==> src/rtl/dct_pkg.sv <==
// Shared constants for the 8-point DCT datapath: cos(k*pi/16) scaled by 2^FRAC.
package dct_pkg;
  localparam int FRAC = 8;
  localparam int C1   = 251;
  localparam int C2   = 237;
  localparam int C3   = 213;
  localparam int C4   = 181;
  localparam int C5   = 142;
  localparam int C6   = 98;
  localparam int C7   = 50;
endpackage

==> src/rtl/dct8_1d_pipe_if.sv <==
// Vector stream bus for one 1-D DCT pass: 8 samples in, 8 coefficients out.
interface dct8_1d_pipe_if #(
  parameter int BW  = 8,
  parameter int OBW = BW + 4
);
  logic               i_en;
  logic [8*BW-1:0]    i_data;
  logic               o_en;
  logic [8*OBW-1:0]   o_data;
  logic               o_last;

  modport master (output i_en, i_data, input  o_en, o_data, o_last);
  modport slave  (input  i_en, i_data, output o_en, o_data, o_last);
endinterface

==> src/rtl/dct_round_sat.sv <==
// Round-half-up by 2^(FRAC+1) and clamp one accumulator into an OBW-bit coefficient.
module dct_round_sat #(
  parameter int AW   = 21,
  parameter int OBW  = 12,
  parameter int FRAC = 8
) (
  input  logic signed [AW-1:0]  i_acc,
  output logic signed [OBW-1:0] o_val
);
  localparam logic signed [AW-1:0] HALF  = AW'(1 << FRAC);
  localparam logic signed [AW-1:0] MAX_V = AW'((1 << (OBW-1)) - 1);
  localparam logic signed [AW-1:0] MIN_V = AW'(-(1 << (OBW-1)));

  logic signed [AW-1:0] rnd;
  logic signed [AW-1:0] sh;

  always_comb begin
    rnd   = i_acc + HALF;
    sh    = rnd >>> (FRAC + 1);
    o_val = OBW'(sh);
    if (sh > MAX_V) begin
      o_val = OBW'(MAX_V);
    end else if (sh < MIN_V) begin
      o_val = OBW'(MIN_V);
    end
  end
endmodule

==> src/rtl/dct8_1d_pipe.sv <==
// Three-stage pipelined 8-point DCT-II: butterfly, constant multiply-accumulate,
// round/saturate. Fixed 3-cycle latency, bubbles pass through as o_en=0.
module dct8_1d_pipe #(
  parameter int BW   = 8,
  parameter int OBW  = BW + 4,
  parameter int FRAC = dct_pkg::FRAC
) (
  input  logic          i_clk,
  input  logic          i_Reset,
  dct8_1d_pipe_if.slave bus
);
  import dct_pkg::*;

  localparam int SW = BW + 1;
  localparam int EW = BW + 2;
  localparam int AW = BW + FRAC + 5;

  localparam logic signed [AW-1:0] K1 = AW'(C1);
  localparam logic signed [AW-1:0] K2 = AW'(C2);
  localparam logic signed [AW-1:0] K3 = AW'(C3);
  localparam logic signed [AW-1:0] K4 = AW'(C4);
  localparam logic signed [AW-1:0] K5 = AW'(C5);
  localparam logic signed [AW-1:0] K6 = AW'(C6);
  localparam logic signed [AW-1:0] K7 = AW'(C7);

  logic signed [BW-1:0]  x     [8];
  logic signed [SW-1:0]  s_d   [4];
  logic signed [SW-1:0]  s_q   [4];
  logic signed [SW-1:0]  d_d   [4];
  logic signed [SW-1:0]  d_q   [4];
  logic signed [EW-1:0]  e     [4];
  logic signed [AW-1:0]  ew    [4];
  logic signed [AW-1:0]  dw    [4];
  logic signed [AW-1:0]  acc_d [8];
  logic signed [AW-1:0]  acc_q [8];
  logic signed [OBW-1:0] y     [8];
  logic [8*OBW-1:0]      o_data_d, o_data_q;
  logic [2:0]            v_d, v_q;
  logic [2:0]            cnt_d, cnt_q;
  logic                  o_last_d, o_last_q;

  genvar gi;
  generate
    for (gi = 0; gi < 8; gi++) begin : g_lane
      assign x[gi] = bus.i_data[8*BW-1-gi*BW -: BW];
      dct_round_sat #(.AW(AW), .OBW(OBW), .FRAC(FRAC)) u_rs (
        .i_acc (acc_q[gi]),
        .o_val (y[gi])
      );
    end
  endgenerate

  always_comb begin
    for (int n = 0; n < 4; n++) begin
      s_d[n] = SW'(x[n]) + SW'(x[7-n]);
      d_d[n] = SW'(x[n]) - SW'(x[7-n]);
    end
  end

  // Even half uses the second butterfly; odd half multiplies the differences directly.
  always_comb begin
    e[0] = EW'(s_q[0]) + EW'(s_q[3]);
    e[1] = EW'(s_q[1]) + EW'(s_q[2]);
    e[2] = EW'(s_q[0]) - EW'(s_q[3]);
    e[3] = EW'(s_q[1]) - EW'(s_q[2]);
    for (int n = 0; n < 4; n++) begin
      ew[n] = AW'(e[n]);
      dw[n] = AW'(d_q[n]);
    end
    acc_d[0] = (ew[0] + ew[1]) * K4;
    acc_d[4] = (ew[0] - ew[1]) * K4;
    acc_d[2] = ew[2] * K2 + ew[3] * K6;
    acc_d[6] = ew[2] * K6 - ew[3] * K2;
    acc_d[1] = dw[0] * K1 + dw[1] * K3 + dw[2] * K5 + dw[3] * K7;
    acc_d[3] = dw[0] * K3 - dw[1] * K7 - dw[2] * K1 - dw[3] * K5;
    acc_d[5] = dw[0] * K5 - dw[1] * K1 + dw[2] * K7 + dw[3] * K3;
    acc_d[7] = dw[0] * K7 - dw[1] * K5 + dw[2] * K3 - dw[3] * K1;
  end

  // The block counter tracks vectors entering the output register, so o_last lines up with o_en.
  always_comb begin
    o_data_d = '0;
    for (int k = 0; k < 8; k++) begin
      o_data_d[8*OBW-1-k*OBW -: OBW] = y[k];
    end
    v_d      = {v_q[1:0], bus.i_en};
    cnt_d    = cnt_q + {2'b00, v_q[1]};
    o_last_d = v_q[1] & (cnt_q == 3'd7);
  end

  always_ff @(posedge i_clk) begin
    if (!i_Reset) begin
      for (int n = 0; n < 4; n++) begin
        s_q[n] <= '0;
        d_q[n] <= '0;
      end
      for (int k = 0; k < 8; k++) begin
        acc_q[k] <= '0;
      end
      o_data_q <= '0;
      v_q      <= '0;
      cnt_q    <= '0;
      o_last_q <= 1'b0;
    end else begin
      s_q      <= s_d;
      d_q      <= d_d;
      acc_q    <= acc_d;
      o_data_q <= o_data_d;
      v_q      <= v_d;
      cnt_q    <= cnt_d;
      o_last_q <= o_last_d;
    end
  end

  assign bus.o_en   = v_q[2];
  assign bus.o_data = o_data_q;
  assign bus.o_last = o_last_q;
endmodule
==> src/flat_wrapper.sv <==
// flat-port wrapper written by rule: the top's interface ports become plain ports
module dct8_1d_pipe_flat import dct_pkg::*;
#(
  parameter int BW   = 8,
  parameter int OBW  = BW + 4,
  parameter int FRAC = dct_pkg::FRAC
)
  (i_clk, i_Reset, bus_i_en, bus_i_data, bus_o_en, bus_o_data, bus_o_last);
  dct8_1d_pipe_if #(.BW(BW), .OBW(OBW)) bus_i ();
  input  logic i_clk;
  input  logic i_Reset;
  input wire logic [$bits(bus_i.i_en)-1:0] bus_i_en;
  input wire logic [$bits(bus_i.i_data)-1:0] bus_i_data;
  output wire logic [$bits(bus_i.o_en)-1:0] bus_o_en;
  output wire logic [$bits(bus_i.o_data)-1:0] bus_o_data;
  output wire logic [$bits(bus_i.o_last)-1:0] bus_o_last;
  assign bus_i.i_en = bus_i_en;
  assign bus_i.i_data = bus_i_data;
  assign bus_o_en = bus_i.o_en;
  assign bus_o_data = bus_i.o_data;
  assign bus_o_last = bus_i.o_last;
  dct8_1d_pipe #(.BW(BW), .OBW(OBW), .FRAC(FRAC)) u_core (.i_clk(i_clk), .i_Reset(i_Reset), .bus(bus_i));
endmodule
==> config.mk <==
export PLATFORM = asap7
export DESIGN_NAME = dct8_1d_pipe_flat
export DESIGN_NICKNAME = d
export VERILOG_FILES = /design/src/rtl/dct_pkg.sv /design/src/rtl/dct8_1d_pipe_if.sv /design/src/rtl/dct_round_sat.sv /design/src/rtl/dct8_1d_pipe.sv /design/src/flat_wrapper.sv
export SDC_FILE = /design/constraint.sdc
export NUM_CORES = 2
export LEC_CHECK = 0
export BUFFER_PORTS_ARGS = -buffer_cell BUFx2_ASAP7_75t_R
export CORE_MARGIN = 2
export CORE_UTILIZATION = 38
export CORNER = TC
export CTS_CLUSTER_SIZE = 40
export DETAILED_ROUTE_END_ITERATION = 16
export GPL_TIMING_DRIVEN = 0
export PLACE_DENSITY_LB_ADDON = 0.15
export SKIP_CTS_REPAIR_TIMING = 1
export SLEW_MARGIN = 10
export SYNTH_ARGS = -nofsm -noshare
export SYNTH_HDL_FRONTEND = slang
export SYNTH_SLANG_ARGS = --single-unit
==> constraint.sdc <==
# times in ps, capacitances in fF
create_clock -name i_clk -period 1420 [get_ports i_clk]
set_clock_uncertainty 10 [all_clocks]
set_input_delay 142 -clock i_clk [delete_from_list [all_inputs] [get_ports i_clk]]
set_output_delay 142 -clock i_clk [all_outputs]
set_load 1 [all_outputs]
# After elaboration in Yosys (flattened, before gate mapping)
# Index checks and enable logic that the tools add are counted.
# Widths: inputs -> output; s select.
[word_totals] reg_bits=343 mem_bits_ro=0 memories=0 input_bits=67 ram_bits=0 word_cells=130 latch_bits=0 out_inout_bits=98
[classes] n_mul=22 div=0 order_cmp=16 muxes=16 bitwise=2 add_sub_neg=37 reduce_logical=8 n_eq_ne=1 shifts=0
[op_table] operator="$add 21x10->21 const B" count=8
[op_table] operator="$add 21x21->21" count=7
[op_table] operator="$sub 21x21->21" count=7
[op_table] operator="$mul 9x9->18 const B" count=8
[op_table] operator="$gt 12x12->1 const B" count=8
[op_table] operator="$lt 12x12->1 const B" count=8
[op_table] operator="$mux 12" count=8
[op_table] operator="$mux 11" count=8
[op_table] operator="$mul 9x8->17 const B" count=4
[op_table] operator="$mul 9x6->15 const B" count=4
[op_table] operator="$mul 21x9->21 const B" count=2
[op_table] operator="$mul 10x9->19 const B" count=2
[op_table] operator="$add 8x8->9" count=4
[op_table] operator="$sub 8x8->9" count=4
[op_table] operator="$mul 10x7->17 const B" count=2
[op_table] operator="$add 9x9->10" count=2
[op_table] operator="$sub 9x9->10" count=2
[op_table] operator="$reduce_or 2->1" count=8
[op_table] operator="$add 10x10->11" count=1
[op_table] operator="$sub 10x10->11" count=1
[op_table] operator="$add 3x1->3" count=1
[op_table] operator="$eq 3x3->1 const B" count=1
[op_table] operator="$and 1x1->1" count=1
[op_table] operator="$not 1->1" count=1

# Longest topological paths before layout
[logic_depth] depth_word=4 mapped_depth=35 ltp_nobuf=32

# By module
# A second synthesis with hierarchy kept.
[unflattened] hier_cells=5700 hier_area_um2=685.275
[by_module_without_submodules] mod="dct8_1d_pipe" area_each_um2=657.981 instances=1 seq_area_each_um2=93.895 cells_per_inst=5484
[by_module_without_submodules] mod="dct_round_sat" area_each_um2=3.412 instances=8 seq_area_each_um2=0.000 cells_per_inst=27

# Worst setup path after synthesis
# Ideal clock, no wire load.
[synth_path] path_kind="reg-to-reg" from="reg, netlist name u_core.d_q[18]" to="reg u_core.acc_q[38] (netlist bit)" arrival_ps=1279.2 setup_ps=18.8 required_ps=1391.2 stages_incl_launch_ff=34 setup_slack_ps=111.9 path_buffers=3 synth_period_minus_slack_ps=1308.1 path_cell_list="DFFHQNx1 BUFx6f BUFx2 BUFx2 AND2x2 FAx1 MAJx2 MAJx2 MAJx2 MAJx2 MAJx2 MAJx2 FAx1 INVx1 XNOR2x2 INVx1 FAx1 INVx1 FAx1 INVx1 FAx1 MAJx2 MAJx2 MAJx2 XNOR2x2 XOR2x2 OA211x2 OA211x2 OA21x2 OA31x2 AOI21x1 MAJx2 FAx1 AND2x2"
[synth_lines] element="to (signal, indexed assignment)" line="dct8_1d_pipe.sv:98" text="acc_q[k] <= '0;"
[synth_lines] element="to (signal assigned)" line="dct8_1d_pipe.sv:107" text="acc_q <= acc_d;"
[synth_lines] element="to (decl)" line="dct8_1d_pipe.sv:35" text="logic signed [AW-1:0] acc_q [8];"

==> impl_metrics.ini <==
[setup_path]
crit_end = u_core.acc_q[121]
startpoint_type = flip-flop
r2r-end = u_core.acc_q[121]
critical_path_buf_inv_count = 9
rrSetupSlack_ps = 39
crit_type = reg2reg
cp_max_fo = 10
crit_path_start = u_core.d_q[27]
path_common_cell = MAJx2
crit_cells = 36
cp_data_required_time_ps = 1485
arrival_ps = 1447
crit_family = adder cells
critical_path.max_stage_delay_ps = 102
reg2reg_depth = 36
reg2reg_from = u_core.d_q[27]
critPathSlowestCell = FAx1
endpoint_kind = flip-flop

[yosys]
synth_top_cells_by_area = FAx1 19%, XNOR2x2 18%, DFFHQNx1 13%
synthArstFlopShare_pct = 0
synth_seq_cells = 260
synthDistinctLibCells = 48
synthesis.area_um2 = 596
syn_inst = 4768
syn_avg_cell_area_um2 = 0.125
yosys_warnings = 1
synth.net_count = 5383
ys_seq_area_share_pct = 12.7
synth_ff_type = DFFHQNx1
yosys.area.top_type = FAx1
yosysTopAreaCellShare_pct = 18.8

[global_routing]
track_usage_pct = 10.0
grt_pass1_vias = 36300
grt_pass1_wl_um = 23300
grt_max_degree = 25
grt_overflow_total = 0

[clock_tree]
htree_levels = 1
clk_path_buf_depth = 3
cts_buffers = 18
clock-sinks = 260
cts-root-buf = BUFx8
clkLatencyLatePin_ps = 94
cts_tree = done
clkSlewWorstSetupHoldPaths_ps = 17

[finish]
fin_util_pct = 40.2
drive_gt1_share_pct = 47.4
finalInstanceArea_um2 = 627
final_nets = 5576
area_growth_pct = 5.26
fillers = 7859
antenna_cells = 0

[floorplan]
io_pins = 165
fp.dieW_um = 43.6
start_util_pct = 38.2
die_y_um = 43.6
core_area_mm2 = 0.00156
rows = 146
die-area_mm2 = 0.00190

[job]
cap_violations = 0

[run_status]
status = completed

[timing]
finalWorstPathRequiredPeriod_ps = 1381
post-route-period-util_pct = 97.3
max_freq_mhz = 724
fin_ws_ps = 38.5
finalMaxSlewViolations = 0
rsz0062_at_grt = no
setup_viol = 0
slew-limit-headroom_pct = 18.7
tightestPinTransition_ps = 260
final_hold_viol_count = 0

[drt]
wirelength_um = 16300
firstDrtPassIters = 4
drc = 0
antenna_left = 0
num_vias = 40500
viasPerCell = 7.58
wl_m3_um = 8450
wl_per_cell_um = 3.04
drtIter0Drc = 733
wl_m2_um = 6330
m4_length_um = 1130

[place]
placed_cell_area_um2 = 618
dp_hpwl_um = 14100
place_congestion = 0.624
numPortBuffers = 164
place_ws_ps = -83.3

[hold_path]
hp-class = reg2reg
==> per-stage QoR <==
| stage | setup TNS, ps | hold WS [ps] | cells |
|---|---|---|---|
| detailed placement | -577 | 39.8 | 5298 |
| global route | 0 | 41.1 | 5339 |
| floorplan | 0 | 38.9 | 4768 |
| CTS | -600 | 40.1 | 5330 |
| global placement | -547 | 41.1 | 5298 |
| finish | 0 | 39.8 | 5339 |
==> logic make-up after synthesis <==
kind of cell | synth area share, %
DFF | 12.7
AOI/OAI and AO/OA | 10.8
xor gates and xnor gates | 24.1
and+or+nand+nor | 17.6
buffers and inverters | 8.53
adders and majority gates | 26.2
==> worst min path at each step <==
stage,start,endpoint,depth (start not counted)
2_1_floorplan,u_core.v_q[0],u_core.v_q[1],1
3_3_place_gp,u_core.v_q[0],u_core.v_q[1],1
3_5_place_dp,u_core.v_q[0],u_core.v_q[1],1
4_1_cts,u_core.v_q[0],u_core.v_q[1],1
5_1_grt,u_core.v_q[0],u_core.v_q[1],1
6_report,u_core.v_q[0],u_core.v_q[1],1
==> cells in the mapped netlist (124+ instances only) <==
cell and number:
BUFx2 216, XNOR2x2 652, AO21x1 171, NOR2x1 168, AND2x2 349, NAND2x1 188, INVx1 759, XOR2x2 235
AND3x1 162, DFFHQNx1 260, FAx1 548, MAJx2 339, OR2x2 124, OA21x2 125
==> state kept, by name (all words and copies together) (netlist names) <==
register and cells:
u_core.bus.o_data 96, u_core.cnt_q 3, u_core.v_q 3, u_core.bus.o_last 1, u_core.d_q 36, u_core.s_q 32, u_core.acc_q 89
==> worst reg2reg max path: cells and delay by family (launching register included) <==
| family | cells | stage delay, ps |
|---|---|---|
| xor gates and xnor gates | 2 | 83 |
| buffers and inverters | 9 | 283 |
| AOI/OAI and AO/OA | 3 | 78 |
| DFF | 1 | 82 |
| adders and majority gates | 18 | 707 |
| and+or+nand+nor | 4 | 119 |
==> cell type report <==
| type | instances | area, um^2 | share of cell area [%] |
|---|---|---|---|
| Clock inverter | 7 | 1.27 | 0.202 |
| Buffer | 228 | 17.1 | 2.73 |
| Multi-Input combinational cell | 3513 | 469 | 74.8 |
| Clock buffer | 25 | 6.60 | 1.05 |
| Inverter | 767 | 33.7 | 5.38 |
| Sequential cell | 260 | 75.8 | 12.1 |
| Tap cell | 366 | 10.7 | 1.70 |
| Timing Repair Buffer | 173 | 12.7 | 2.03 |
==> placed cells by master, fill, tap and decap left out, types with 41 or more instances in the layout <==
| master | n |
|---|---|
| AO21x1 | 171 |
| NOR2x1 | 168 |
| XOR2x2 | 235 |
| NAND2x1 | 188 |
| MAJx2 | 339 |
| OA21x2 | 125 |
| AND2x2 | 349 |
| BUFx2 | 381 |
| FAx1 | 548 |
| OA211x2 | 46 |
| OR3x1 | 116 |
| INVx1 | 758 |
| OR2x2 | 124 |
| DFFHQNx1 | 260 |
| OAI21x1 | 41 |
| XNOR2x2 | 652 |
| AND3x1 | 162 |
==> layer usage <==
| layer | vias up | part of all wire, % | track usage, % |
|---|---|---|---|
| M1 | 14200 | - | - |
| M2 | 24100 | 39 | 23.3 |
| M3 | 1955 | 52 | 21.9 |
| M4 | 170 | 6.9 | 1.73 |
| M5 | 0 | 2.2 | 1.39 |
| M6 | 0 | 0 | 0 |
| M7 | - | 0 | 0 |
Power is left out: the tool's default activity adds up to more than one toggle a clock period on the data nets, which glitch-free logic cannot reach.
